This design was run with a modified .lib file in place of the original IHP SG13G2 PDK's. Gate delays, capacitances and power were changed (see the excerpt below), so these are not the results of the original IHP SG13G2. The PDK's .lef, .gds and wire RC files are unchanged.

**src/rtl/register_sequencer.sv**
```systemverilog
// Sequences read/write strobes of a four-entry register bank to execute
// LOADI / MOV / ADD, one instruction per valid/ready handshake.
module register_sequencer #(
  parameter int DATA_WIDTH = 2,
  parameter int REG_SEL_W  = 2
) (
  input  logic                  clk,
  input  logic                  reset,
  input  logic                  instr_valid,
  output logic                  instr_ready,
  input  logic [1:0]            instr_op,
  input  logic [REG_SEL_W-1:0]  instr_rd,
  input  logic [REG_SEL_W-1:0]  instr_rs,
  input  logic [DATA_WIDTH-1:0] instr_imm,
  input  logic [DATA_WIDTH-1:0] rd_bus,
  output logic                  write_enable_1,
  output logic                  write_enable_2,
  output logic                  write_enable_3,
  output logic                  write_enable_4,
  output logic                  read_enable_1,
  output logic                  read_enable_2,
  output logic                  read_enable_3,
  output logic                  read_enable_4,
  output logic [DATA_WIDTH-1:0] data_in,
  output logic                  done,
  output logic                  carry,
  output logic                  busy
);
  typedef enum logic [1:0] {IDLE, READ_S, READ_D, WRITE} state_t;
  typedef enum logic [1:0] {OP_NOP, OP_LOADI, OP_MOV, OP_ADD} op_t;

  typedef struct packed {
    op_t                  op;
    logic [REG_SEL_W-1:0] rd;
  } instr_t;

  state_t                state;
  instr_t                cur;
  logic [DATA_WIDTH-1:0] op_a, op_b;
  logic [3:0]            we_q, re_q;
  logic [DATA_WIDTH:0]   sum_rd, sum_ab;
  op_t                   in_op;

  function automatic logic [3:0] onehot(input logic [REG_SEL_W-1:0] sel);
    return 4'b0001 << sel;
  endfunction

  assign in_op  = op_t'(instr_op);
  // sum_rd forms the ADD result while opB is still on rd_bus; sum_ab feeds carry
  assign sum_rd = {1'b0, op_a} + {1'b0, rd_bus};
  assign sum_ab = {1'b0, op_a} + {1'b0, op_b};

  assign {write_enable_4, write_enable_3, write_enable_2, write_enable_1} = we_q;
  assign {read_enable_4,  read_enable_3,  read_enable_2,  read_enable_1}  = re_q;

  // Outputs are loaded alongside the state they belong to, so every strobe is a flop.
  always_ff @(posedge clk) begin
    if (reset) begin
      state       <= IDLE;
      cur         <= '0;
      op_a        <= '0;
      op_b        <= '0;
      carry       <= 1'b0;
      we_q        <= '0;
      re_q        <= '0;
      data_in     <= '0;
      done        <= 1'b0;
      busy        <= 1'b0;
      instr_ready <= 1'b1;
    end else begin
      case (state)
        IDLE: begin
          if (instr_valid) begin
            cur.op      <= in_op;
            cur.rd      <= instr_rd;
            instr_ready <= 1'b0;
            busy        <= 1'b1;
            if (in_op == OP_NOP || in_op == OP_LOADI) begin
              state   <= WRITE;
              done    <= 1'b1;
              data_in <= (in_op == OP_LOADI) ? instr_imm : '0;
              we_q    <= (in_op == OP_LOADI) ? onehot(instr_rd) : 4'b0000;
            end else begin
              state <= READ_S;
              re_q  <= onehot(instr_rs);
            end
          end
        end
        READ_S: begin
          op_a <= rd_bus;
          if (cur.op == OP_ADD) begin
            state <= READ_D;
            re_q  <= onehot(cur.rd);
          end else begin
            state   <= WRITE;
            re_q    <= '0;
            we_q    <= onehot(cur.rd);
            data_in <= rd_bus;
            done    <= 1'b1;
          end
        end
        READ_D: begin
          op_b    <= rd_bus;
          state   <= WRITE;
          re_q    <= '0;
          we_q    <= onehot(cur.rd);
          data_in <= sum_rd[DATA_WIDTH-1:0];
          done    <= 1'b1;
        end
        WRITE: begin
          if (cur.op == OP_ADD) carry <= sum_ab[DATA_WIDTH];
          state       <= IDLE;
          we_q        <= '0;
          data_in     <= '0;
          done        <= 1'b0;
          busy        <= 1'b0;
          instr_ready <= 1'b1;
        end
        default: state <= IDLE;
      endcase
    end
  end
endmodule

```
**config.mk**
```make
export PLATFORM = ihp-sg13g2
export DESIGN_NAME = register_sequencer
export DESIGN_NICKNAME = d
export VERILOG_FILES = /design/src/rtl/register_sequencer.sv
export SDC_FILE = /design/constraint.sdc
export NUM_CORES = 1
export LEC_CHECK = 0
export ABC_AREA = 1
export ABC_CLOCK_PERIOD_IN_PS = 800
export BUFFER_PORTS_ARGS = -buffer_cell sg13g2_buf_1
export CAP_MARGIN = 20
export CORE_MARGIN = 18
export CORE_UTILIZATION = 35
export CTS_CLUSTER_DIAMETER = 60
export DETAILED_ROUTE_END_ITERATION = 12
export LIB_FILES = /design/modified/sg13g2_stdcell_typ_1p20V_25C.lib
export SLEW_MARGIN = 25
export SYNTH_ARGS = -nofsm -noshare
export SYNTH_HDL_FRONTEND = slang
export SYNTH_SLANG_ARGS = --single-unit
```
**constraint.sdc**
```tcl
create_clock -name clk -period 0.8 [get_ports clk]
set_input_delay 0.04 -clock clk [delete_from_list [all_inputs] [get_ports clk]]
set_output_delay 0.04 -clock clk [all_outputs]
set_load 0.02 [all_outputs]
```
**ihp-sg13g2_excerpts/config.mk**
```make
# Some lines of ihp-sg13g2/config.mk
# A value set with ?= is a default, which the design's own settings replace.
export DONT_USE_CELLS += \
sg13g2_lgcp_1 \
sg13g2_sighold \
sg13g2_slgcp_1 \
sg13g2_dfrbp_2
export IO_PLACER_V ?= Metal2
export IO_PLACER_H ?= Metal3
export MIN_ROUTING_LAYER    ?= Metal2
export MAX_ROUTING_LAYER    ?= Metal5
```
**ihp-sg13g2_excerpts/tech.lef**
```lef
# Some lines of ihp-sg13g2/lef/sg13g2_tech.lef
LAYER Metal2
  TYPE ROUTING ;
  DIRECTION VERTICAL ;
  PITCH 0.48 ;
  WIDTH 0.20 ;
END Metal2
LAYER Metal3
  TYPE ROUTING ;
  DIRECTION HORIZONTAL ;
  PITCH 0.42 ;
  WIDTH 0.20 ;
END Metal3
LAYER Metal4
  TYPE ROUTING ;
  DIRECTION VERTICAL ;
  PITCH 0.48 ;
  WIDTH 0.20 ;
END Metal4
LAYER Metal5
  TYPE ROUTING ;
  DIRECTION HORIZONTAL ;
  PITCH 0.42 ;
  WIDTH 0.20 ;
END Metal5
# Some lines of ihp-sg13g2/lef/sg13g2_stdcell.lef
SITE CoreSite
  CLASS CORE ;
  SIZE 0.48 BY 3.78 ;
END CoreSite
```
**ihp-sg13g2_excerpts/setRC.tcl**
```tcl
# Some lines of ihp-sg13g2/setRC.tcl
# Resistance in kohm and capacitance in pF, per um of wire. Final timing uses extracted values instead.
set_layer_rc -layer Metal2 -resistance 2.53519E-03 -capacitance 1.69121E-04
set_layer_rc -layer Metal3 -resistance 1.54329E-03 -capacitance 1.82832E-04
set_layer_rc -layer Metal4 -resistance 6.31424E-04 -capacitance 1.66454E-04
set_layer_rc -layer Metal5 -resistance 6.84051E-04 -capacitance 8.57431E-05
set_wire_rc -signal -resistance 2.07259E-03 -capacitance 1.73072E-04
set_wire_rc -clock -resistance 2.48603E-03 -capacitance 1.44812E-04
```
**ihp-sg13g2_excerpts/modified/cells.lib**
```liberty
/* modified .lib (not the original values) */
/* An excerpt, not the whole library; the values are the modified ones that the flow read. It holds,
   for a selection of cell families, the type with the most instances after synthesis. Some cells of
   the worst setup path after layout are included. Delay tables are given for some arcs of that
   path, cut to the rows and columns near its slews and loads. Further tables are examples, with
   their first few index points only. Everything else is left out. */
/* /design/modified/sg13g2_stdcell_typ_1p20V_25C.lib (modified) */
library (sg13g2_stdcell_typ_1p20V_25C) {
  delay_model : table_lookup;
  capacitive_load_unit (1,pf);
  leakage_power_unit : "1pW";
  time_unit : "1ns";
  voltage_unit : "1V";
  input_threshold_pct_fall : 50;
  input_threshold_pct_rise : 50;
  nom_voltage : 1.2;
  output_threshold_pct_fall : 50;
  output_threshold_pct_rise : 50;
  slew_lower_threshold_pct_fall : 20;
  slew_lower_threshold_pct_rise : 20;
  slew_upper_threshold_pct_fall : 80;
  slew_upper_threshold_pct_rise : 80;
  power_lut_template (POWER_7x7ds1) {
    variable_1 : input_transition_time;
    variable_2 : total_output_net_capacitance;
  }
  lu_table_template (TIMING_DELAY_7x7ds1) {
    variable_1 : input_net_transition;
    variable_2 : total_output_net_capacitance;
  }
  power_lut_template (passive_POWER_7x1ds1) {
    variable_1 : input_transition_time;
  }
  cell (sg13g2_a21oi_1) {
    area : 9.072;
    cell_leakage_power : 44.646;
    pin (Y) {
      direction : "output";
      function : "!((A1*A2)+B1)";
      timing () {
        related_pin : "A1";
        timing_sense : negative_unate;
        timing_type : combinational;
        cell_rise (TIMING_DELAY_7x7ds1) {
          index_1 ("0.0186, 0.0966");
          index_2 ("0.001, 0.0234, 0.039");
          values ( \
            "0.0318989, 0.121518, 0.18274", \
            "0.0494005, 0.14359, 0.205101" \
          );
        }
      }
    }
    pin (A1) {
      direction : "input";
      capacitance : 0.00268239;
      rise_capacitance : 0.00265747;
      fall_capacitance : 0.00270731;
    }
    pin (A2) {
      direction : "input";
      capacitance : 0.00271405;
      rise_capacitance : 0.00275528;
      fall_capacitance : 0.00267281;
    }
    pin (B1) {
      direction : "input";
      capacitance : 0.00256168;
      rise_capacitance : 0.00262443;
      fall_capacitance : 0.00249893;
    }
  }
  cell (sg13g2_and3_1) {
    area : 12.7008;
    cell_leakage_power : 83.5973;
    pin (X) {
      direction : "output";
      function : "(A*B*C)";
      timing () {
        related_pin : "A";
        timing_sense : positive_unate;
        timing_type : combinational;
        cell_rise (TIMING_DELAY_7x7ds1) {
          index_1 ("0.0186, 0.0966");
          index_2 ("0.001, 0.0234");
          values ( \
            "0.0566373, 0.10427", \
            "0.076671, 0.124625" \
          );
        }
      }
    }
    pin (A) {
      direction : "input";
      capacitance : 0.00240893;
      rise_capacitance : 0.00240217;
      fall_capacitance : 0.00241569;
    }
    pin (B) {
      direction : "input";
      capacitance : 0.00238869;
      rise_capacitance : 0.0024287;
      fall_capacitance : 0.00234868;
    }
    pin (C) {
      direction : "input";
      capacitance : 0.00239636;
      rise_capacitance : 0.00244778;
      fall_capacitance : 0.00234493;
    }
  }
  cell (sg13g2_buf_2) {
    area : 9.072;
    cell_leakage_power : 92.5879;
    pin (X) {
      direction : "output";
      function : "A";
      timing () {
        related_pin : "A";
        timing_sense : positive_unate;
        timing_type : combinational;
        cell_rise (TIMING_DELAY_7x7ds1) {
          index_1 ("0.0186, 0.0966, 0.174");
          index_2 ("0.001, 0.0468");
          values ( \
            "0.0302769, 0.0681491", \
            "0.0504945, 0.0889504", \
            "0.0635758, 0.102832" \
          );
        }
      }
    }
    pin (A) {
      direction : "input";
      capacitance : 0.00251449;
      rise_capacitance : 0.00255648;
      fall_capacitance : 0.0024725;
    }
  }
  cell (sg13g2_dfrbpq_1) {
    area : 48.9888;
    cell_leakage_power : 250.153;
    pin (Q) {
      direction : "output";
      function : "IQ";
      timing () {
        related_pin : "CLK";
        timing_sense : non_unate;
        timing_type : rising_edge;
        cell_rise (TIMING_DELAY_7x7ds1) {
          index_1 ("0.0186, 0.0966");
          index_2 ("0.0234, 0.039");
          values ( \
            "0.157305, 0.188059", \
            "0.184388, 0.215225" \
          );
        }
      }
    }
    pin (CLK) {
      direction : "input";
      capacitance : 0.00293586;
      rise_capacitance : 0.00314751;
      fall_capacitance : 0.00268893;
      internal_power () {
        rise_power (passive_POWER_7x1ds1) {
          index_1 ("0.0186, 0.0966, 0.174");
          values ( \
            "0.00983165, 0.00948784, 0.00951134" \
          );
        }
      }
    }
    pin (D) {
      direction : "input";
      capacitance : 0.0015048;
      rise_capacitance : 0.0014941;
      fall_capacitance : 0.0015155;
    }
    pin (RESET_B) {
      direction : "input";
      capacitance : 0.00539186;
      rise_capacitance : 0.00540239;
      fall_capacitance : 0.00538308;
    }
    ff (IQ,IQN) {
      clear : "RESET_B'";
      clocked_on : "CLK";
      next_state : "D";
    }
  }
  cell (sg13g2_inv_1) {
    area : 5.4432;
    cell_leakage_power : 30.8716;
    pin (Y) {
      direction : "output";
      function : "!(A)";
      timing () {
        related_pin : "A";
        timing_sense : negative_unate;
        timing_type : combinational;
        cell_rise (TIMING_DELAY_7x7ds1) {
          index_1 ("0.0186, 0.0966");
          index_2 ("0.001, 0.0234");
          values ( \
            "0.0129558, 0.053485", \
            "0.025095, 0.0802488" \
          );
        }
      }
    }
    pin (A) {
      direction : "input";
      capacitance : 0.00306817;
      rise_capacitance : 0.00312354;
      fall_capacitance : 0.00301281;
    }
  }
  cell (sg13g2_nand2_1) {
    area : 7.2576;
    cell_leakage_power : 39.8103;
    pin (Y) {
      direction : "output";
      function : "!(A*B)";
      timing () {
        related_pin : "A";
        timing_sense : negative_unate;
        timing_type : combinational;
        cell_rise (TIMING_DELAY_7x7ds1) {
          index_1 ("0.0186, 0.0966");
          index_2 ("0.001, 0.0234, 0.039");
          values ( \
            "0.0122677, 0.0469046, 0.0702518", \
            "0.023601, 0.069937, 0.0941171" \
          );
        }
      }
      internal_power () {
        related_pin : "B";
        rise_power (POWER_7x7ds1) {
          index_1 ("0.0186, 0.0966");
          index_2 ("0.001, 0.0234, 0.039");
          values ( \
            "0.00230178, 0.00247588, 0.00244675", \
            "0.00212177, 0.00231524, 0.00232138" \
          );
        }
      }
    }
    pin (A) {
      direction : "input";
      capacitance : 0.00227988;
      rise_capacitance : 0.00231284;
      fall_capacitance : 0.00224693;
    }
    pin (B) {
      direction : "input";
      capacitance : 0.00235271;
      rise_capacitance : 0.00244586;
      fall_capacitance : 0.00225956;
    }
  }
  cell (sg13g2_nand3_1) {
    area : 9.072;
    pin (Y) {
      direction : "output";
      function : "!(A*B*C)";
      timing () {
        related_pin : "B";
        timing_sense : negative_unate;
        timing_type : combinational;
        cell_fall (TIMING_DELAY_7x7ds1) {
          index_1 ("0.0186, 0.0966, 0.174");
          index_2 ("0.039, 0.0648, 0.108");
          values ( \
            "0.152088, 0.235121, 0.373902", \
            "0.170929, 0.25406, 0.393117", \
            "0.188845, 0.272269, 0.411356" \
          );
        }
      }
    }
    pin (A) {
      direction : "input";
      capacitance : 0.00227502;
      rise_capacitance : 0.00230343;
      fall_capacitance : 0.0022466;
    }
    pin (B) {
      direction : "input";
      capacitance : 0.0023775;
      rise_capacitance : 0.00246078;
      fall_capacitance : 0.00229422;
    }
    pin (C) {
      direction : "input";
      capacitance : 0.00235354;
      rise_capacitance : 0.0024492;
      fall_capacitance : 0.00225789;
    }
  }
  cell (sg13g2_nor2_2) {
    area : 10.8864;
    pin (Y) {
      direction : "output";
      function : "!(A+B)";
      timing () {
        related_pin : "B";
        timing_sense : negative_unate;
        timing_type : combinational;
        cell_fall (TIMING_DELAY_7x7ds1) {
          index_1 ("0.0186, 0.0966, 0.174");
          index_2 ("0.001, 0.0234, 0.039");
          values ( \
            "0.0116567, 0.0280901, 0.0383824", \
            "0.0227936, 0.0513594, 0.0645696", \
            "0.0286633, 0.0665898, 0.0834874" \
          );
        }
      }
    }
    pin (A) {
      direction : "input";
      capacitance : 0.00458462;
      rise_capacitance : 0.0045485;
      fall_capacitance : 0.00462074;
    }
    pin (B) {
      direction : "input";
      capacitance : 0.00442741;
      rise_capacitance : 0.00454338;
      fall_capacitance : 0.00431143;
    }
  }
  cell (sg13g2_nor3_1) {
    area : 9.072;
    cell_leakage_power : 78.9198;
    pin (Y) {
      direction : "output";
      function : "!(A+B+C)";
      internal_power () {
        related_pin : "C";
        rise_power (POWER_7x7ds1) {
          index_1 ("0.0186, 0.0966, 0.174");
          index_2 ("0.001, 0.0234");
          values ( \
            "0.00477387, 0.00529899", \
            "0.00455692, 0.00495422", \
            "0.00474618, 0.0048646" \
          );
        }
      }
    }
    pin (A) {
      direction : "input";
      capacitance : 0.00237867;
      rise_capacitance : 0.0023464;
      fall_capacitance : 0.00241094;
    }
    pin (B) {
      direction : "input";
      capacitance : 0.00238759;
      rise_capacitance : 0.00237999;
      fall_capacitance : 0.00239519;
    }
    pin (C) {
      direction : "input";
      capacitance : 0.00229002;
      rise_capacitance : 0.00235118;
      fall_capacitance : 0.00222886;
    }
  }
  cell (sg13g2_o21ai_1) {
    area : 9.072;
    cell_leakage_power : 53.1888;
    pin (Y) {
      direction : "output";
      function : "!((A1+A2)*B1)";
      timing () {
        related_pin : "A1";
        timing_sense : negative_unate;
        timing_type : combinational;
        cell_rise (TIMING_DELAY_7x7ds1) {
          index_1 ("0.0186, 0.0966");
          index_2 ("0.001, 0.0234");
          values ( \
            "0.0588205, 0.196792", \
            "0.0839065, 0.225308" \
          );
        }
      }
    }
    pin (A1) {
      direction : "input";
      capacitance : 0.00286582;
      rise_capacitance : 0.00294455;
      fall_capacitance : 0.00278708;
    }
    pin (A2) {
      direction : "input";
      capacitance : 0.00283951;
      rise_capacitance : 0.00299841;
      fall_capacitance : 0.00268061;
    }
    pin (B1) {
      direction : "input";
      capacitance : 0.00272819;
      rise_capacitance : 0.00280468;
      fall_capacitance : 0.00265169;
    }
  }
  cell (sg13g2_tiehi) {
    area : 7.2576;
    cell_leakage_power : 35.4203;
    pin (L_HI) {
      direction : "output";
      function : "1";
    }
  }
}
```
(results with the modified .lib)
## After elaboration in Yosys (flattened, before gate mapping)

Cells that the tools add are included.

- Add/subtract/negate cells: 2
- $mul: 0
- Div/mod/pow operators: 0
- $lt $le $gt $ge: 0
- Eq/ne operators: 9
- Shift operators: 3
- Mux-type cells: 26
- Bitwise operators: 0
- Reductions and logical operators: 10

Operators with widths:

| kind | count |
|---|---|
| two-way mux 4 bit | 7 |
| case mux 2 bit (4 select lines) | 2 |
| case mux 4 bit (4 select lines) | 1 |
| two-way mux 2 bit | 6 |
| case mux 4 bit (3 select lines) | 1 |
| left shift 1 x 2 -> 4 bit (first input constant) | 3 |
| != test 2 bit (second input constant) | 4 |
| equality test 2 bit (second input constant) | 3 |
| two-way mux 1 bit | 6 |
| AND reduction 2 bit | 3 |
| AND reduction 3 bit | 2 |
| equality test 2 x 1 -> 1 bit (second input constant) | 2 |
| zero test 2 bit | 2 |
| case mux 1 bit (2 select lines) | 2 |
| case mux 1 bit (4 select lines) | 1 |
| adder 2 x 2 -> 3 bit | 1 |
| nonzero test 3 bit | 1 |
| adder 2 bit | 1 |
| nonzero test 2 bit | 1 |
| logical OR 1 bit | 1 |

- Register bits: 24
- Bits in latches: 0
- Bits in writable memories: 0
- Bits in read-only memories: 0
- Output and inout bits: 14
- Word-level logic and storage cells: 62
- Memories kept: 0

## Depth between registers and ports, before layout

- Depth after elaboration: 5
- Gate-level depth with buffers: 9
- Gate-level depth less buffers: 9

## Worst setup path after synthesis

No wires, ideal clock.

- Kind: flip-flop to flip-flop
- Start: register state[0]
- End: register we_q[0]
- Library setup time: 0.081 ns
- Arrival time: 0.382 ns
- Required time: 0.719 ns
- Slack: 0.337 ns
- Cell stages (with the launch flop): 7
- Buffers on the path: 1
- Clock period less this slack: 0.463 ns
- Cell sequence: dfrbpq_1 nor2_2 nand2_2 nand2_2 buf_8 nor3_1 nor2_2

- Cells in the longest elaborated chain, start to end: 3
- Elaborated cells between the ends (all ways): 9

Ends and longest elaborated chain:

| what | RTL line | source |
|---|---|---|
| start, declared | 37 | `state_t state;` |
| start signal, assigned | 59 | `state <= IDLE;` |
| start signal, assigned | 79 | `state <= WRITE;` |
| start signal, assigned | 84 | `state <= READ_S;` |
| equality test 2 x 1 -> 1 bit / zero test 2 bit (equally long branches) | 71 | `case (state)` |
| != test 2 bit (no source line) | -- |  |
| AND reduction 3 bit (no source line) | -- |  |
| end signal, assigned | 82 | `we_q <= (in_op == OP_LOADI) ? onehot(instr_rd) : 4'b0000;` |
| end signal, assigned | 97 | `we_q <= onehot(cur.rd);` |
| end signal, assigned | 106 | `we_q <= onehot(cur.rd);` |
| end, declared | 40 | `logic [3:0] we_q, re_q;` |

Parallel ways exist; a longest one is shown, timed or not.
A chain may end at the register's enable or synchronous reset.

## Worst setup path after layout

- Start: register state[0]
- End: register re_q[3]

- Cells in the longest elaborated chain, start to end: 3
- Elaborated cells between the ends (all ways): 8

Ends and longest elaborated chain:

| what | RTL line | source |
|---|---|---|
| equality test 2 x 1 -> 1 bit (tied with other cells) | 71 |  |
| nonzero test 3 bit (no source line) / != test 2 bit (equally long branches) | -- |  |
| AND reduction 3 bit (no source line) | -- |  |
| end signal, assigned | 85 | `re_q <= onehot(instr_rs);` |
| end signal, assigned | 93 | `re_q <= onehot(cur.rd);` |
| end, declared | 40 |  |

Parallel ways exist; a longest one is shown, timed or not.

## Use of the excerpt's cells after synthesis

Cells by type:

| library cell | count | total area (um^2) |
|---|---|---|
| nand2_1 | 31 | 225.0 |
| dfrbpq_1 | 24 | 1175.7 |
| nor3_1 | 22 | 199.6 |
| inv_1 | 21 | 114.3 |
| nand3_1 | 12 | 108.9 |
| nor2_2 | 11 | 119.8 |
| a21oi_1 | 4 | 36.3 |
| o21ai_1 | 3 | 27.2 |
| buf_2 | 2 | 18.1 |
| and3_1 | 1 | 12.7 |
| tiehi | 1 | 7.3 |
| types not in the excerpt (11) | 54 | 555.2 |
| total | 186 | 2600.0 |

## Cell delays on the worst setup path of the routed design

Loads are pin plus wire capacitance. Wire resistance can move a delay away from a plain table lookup.

- Kind: flip-flop to flip-flop
- Clock arrival at the launching flip-flop: 0.0962 ns

Arcs:

| library cell | timing arc | edge in and out | input wire delay (ns) | input slew (ns) | load capacitance (pF) | arc delay (ns) | output arrival (ns) |
|---|---|---|---|---|---|---|---|
| dfrbpq_1 | CLK->Q | rise->rise | 0.0000 | 0.0222 | 0.0332 | 0.1776 | 0.2738 |
| nor2_2 | B->Y | rise->fall | 0.0005 | 0.0995 | 0.0257 | 0.0538 | 0.3280 |
| nand2_1 | A->Y | fall->rise | 0.0003 | 0.0359 | 0.0043 | 0.0202 | 0.3485 |
| nand3_1 | B->Y | rise->fall | 0.0000 | 0.0162 | 0.0427 | 0.1628 | 0.5113 |
| nor3_1 | B->Y | fall->rise | 0.0009 | 0.1961 | 0.0064 | 0.0987 | 0.6110 |
| nor2_2 | B->Y | rise->fall | 0.0001 | 0.0776 | 0.0018 | 0.0210 | 0.6321 |

- Arrival time: 0.6321 ns
- Required time: 0.8216 ns
- Slack: 0.1895 ns

(results with the modified .lib)
==> results.py <==
metrics = {
    "clock_tree": {
        "numCtsBuffers": 5,
        "clock_latency_ns": 0.10,
        "cts.repair.resized": 0,
        "postCtsSetupBuffers": 0,
        "htree_levels": 2,
        "numClockSinks": 24,
        "root_buffer": "buf_4",
        "clk_pin_slew_ns": 0.03,
        "cts_tree": "done",
        "cts.path.max_buffers": 2,
        "ctsHoldBuffers": 0,
    },
    "synthesis": {
        "synth.avg_cell_area_um2": 14.0,
        "ys_seq_area_share_pct": 45.2,
        "synth_area_um2": 2600,
        "ys_seq_elements": 24,
        "synth-simple-area-share_pct": 43.7,
        "yosysWarnings": 1,
        "ys_types": 22,
        "syn_inst": 186,
        "synthMuxAreaShare_pct": 0,
        "synth_comb_area_leader": "simple AND/OR/NAND/NOR gates",
        "synth-compound-area-share_pct": 3.00,
        "synth_xor_area_share_pct": 0,
    },
    "final_layout": {
        "num-fill-cells": 478,
        "area_delta_synth_final_pct": 15.7,
        "layout_common_cells": "nand2_1, buf_1, dfrbpq_1, tiehi, nor3_1",
        "n_antenna_cell": 0,
        "drive_above_1_share_pct": 16.2,
        "post-route-util_pct": 42.1,
        "fin_nets": 256,
    },
    "critical_path": {
        "critPathLaunch": "state[0]",
        "rr_endpoint": "re_q[3]",
        "worst_ep_required_time_ns": 0.82,
        "timing.rr.start": "state[0]",
        "crit_path_top_delay_cell": "dfrbpq_1",
        "arrival_ns": 0.63,
        "rrSetupSlack_ns": 0.19,
        "startpoint_type": "flop",
        "worstRegToRegCells": 5,
        "cp-end-kind": "flop",
        "worstSetupPathType": "reg -> reg",
        "crit_family": "simple AND/OR/NAND/NOR gates",
        "crit_path_frequent_cell": "nor2_2",
        "crit_path_max_incr_delay_ns": 0.18,
        "crit_chain": "nor2_2, nand2_1, nand3_1, nor3_1, nor2_2",
        "worstPathBufferInverterCount": 0,
        "crit_fanout": 8,
    },
    "detailed_routing": {
        "viasPerCell": 4.94,
        "route.detailed.drc": 0,
        "metal3_length_um": 2180,
        "totalWireLength_um": 4560,
        "vias": 1190,
        "wl_metal4_um": 15,
        "dr.pass1.iters": 4,
        "drt_iter0_markers": 74,
        "drtAntennaViolNets": 0,
        "wl_metal2_um": 2360,
        "wl_per_cell_um": 18.9,
    },
    "pwr": {
        "power.density_nw_per_um2": 926,
        "clkPwrFrac_pct": 20.3,
        "seq_power_share_pct": 59.1,
        "switchingPower_uw": 604,
        "max-vdd-ir-drop_uv": 9180,
        "comb_power_share_pct": 20.6,
        "intPower_mw": 2.18,
        "switching_share_pct": 21.7,
        "leakagePower_nw": 158,
    },
    "global_routing": {
        "grt.total_usage_pct": 4.60,
        "first_global_vias": 1268,
        "grt_max_degree": 9,
        "grt_pass1_wl_um": 7380,
        "antenna_found_initial": 0,
        "gr-total-overflow": 0,
    },
    "sta": {
        "hold_viol": 0,
        "layout_min_cycle_time_ns": 0.610,
        "relSlewSlack_pct": 92.2,
        "fmax_mhz": 1640,
        "drv_fanout": 0,
        "tightest_slew_ns": 0.196,
        "finalClockSkew_ns": 0.00265,
        "finalSetupViolations": 0,
        "drv_slew": 0,
        "rsz0062_at_grt": "no",
        "period_share_pct": 76.3,
        "tns_ns": 0,
    },
    "floorplan": {
        "die_h_um": 122,
        "pin_count": 27,
        "core_um2": 7150,
        "taps": 0,
        "start_util_pct": 36.4,
        "num_rows": 22,
        "die_w_um": 122,
        "dieArea_um2": 14900,
    },
    "worst_hold_path": {
        "min_from": "instr_op[0]",
        "hold_class": "in -> reg",
        "whs_endpoint": "cur[2]",
        "worstHoldPathCells": 3,
    },
    "place": {
        "dp_hpwl_um": 3730,
        "numPortBuffers": 26,
        "gp_congestion": 0.488,
    },
    "run_status": {
        "status": "finished, final reports clean",
    },
    "job": {
        "maxCapViolations": 0,
    },
}
==> per-stage QoR <==
stage	hold slack (ns)	instance area (um2)	setup WS (ns)	std cells	total power, mW
final	0.0528	3010	0.190	241	2.78
after global routing	0.0497	3010	0.124	241	2.94
after global placement	0.150	2940	0.202	236	2.23
after floorplan	0.108	2770	0.337	209	2.10
after CTS	0.0484	3010	0.182	241	2.82
after detailed placement	0.156	2940	0.187	236	2.24
==> power by group through the flow <==
stage / registers, mW / logic [mW] / clock network, mW
3_5_place_dp: 1.66 / 0.580 / 0
2_1_floorplan: 1.69 / 0.414 / 0
5_1_grt: 1.66 / 0.644 / 0.639
3_3_place_gp: 1.65 / 0.573 / 0
6_report: 1.65 / 0.574 / 0.565
4_1_cts: 1.65 / 0.582 / 0.593
==> cell usage after synthesis (all sizes together) <==
library cell / n / area [um2]
nand2: 38 / 301
nor2: 28 / 243
inv: 25 / 147
dfrbpq: 24 / 1180
nor3: 23 / 216
nand2b: 15 / 191
nand3: 12 / 109
nor2b: 7 / 63.5
a21oi: 5 / 50.8
buf: 4 / 56.2
o21ai: 3 / 27.2
and3: 1 / 12.7
tiehi: 1 / 7.26
==> cell families (layout without fill, tap and decap cells) <==
| group | count (synthesis) | after routing |
|---|---|---|
| AO/OA/AOI/OAI | 8 | 8 |
| other | 1 | 24 |
| buffers and inverters | 29 | 61 |
| AND/OR/NAND/NOR | 124 | 124 |
| flip-flops | 24 | 24 |
==> sequential cells by signal, summed over array words and instances (netlist names) <==
name,cells
data_in,2
we_q,4
busy,1
op_a,2
carry,1
cur,4
state,2
done,1
op_b,2
instr_ready,1
re_q,4
==> per-layer routing <==
metal | GRT usage, % | part of all wire, % | up-vias
Metal1 | - | - | 687
Metal2 | 10.8 | 52 | 501
Metal3 | 7.88 | 48 | 2
Metal4 | 0 | 0.33 | 0
Metal5 | 0 | 0 | -
==> cell type report <==
class	count	area (um2)	share of cell area, %
multi-input combinational	132	1210	40.3
sequential	24	1180	39.1
timing repair buffer	31	225	7.48
tie	24	174	5.79
inverter	25	147	4.89
clock buffer	5	72.6	2.41
==> tightest hold or removal path, cell delays in order <==
cell and delay (ns):
buf_1 0.03, nor2_1 0.03, nor3_1 0.02
==> worst max-delay path by stage <==
stage,to,slack [ns],cells after the start
after floorplan,we_q[0],0.34,6
after global placement,re_q[0],0.20,5
after detailed placement,re_q[2],0.19,5
after CTS,re_q[2],0.18,5
after global routing,re_q[2],0.12,5
final,re_q[3],0.19,5
(Power assumes the default switching activity.)
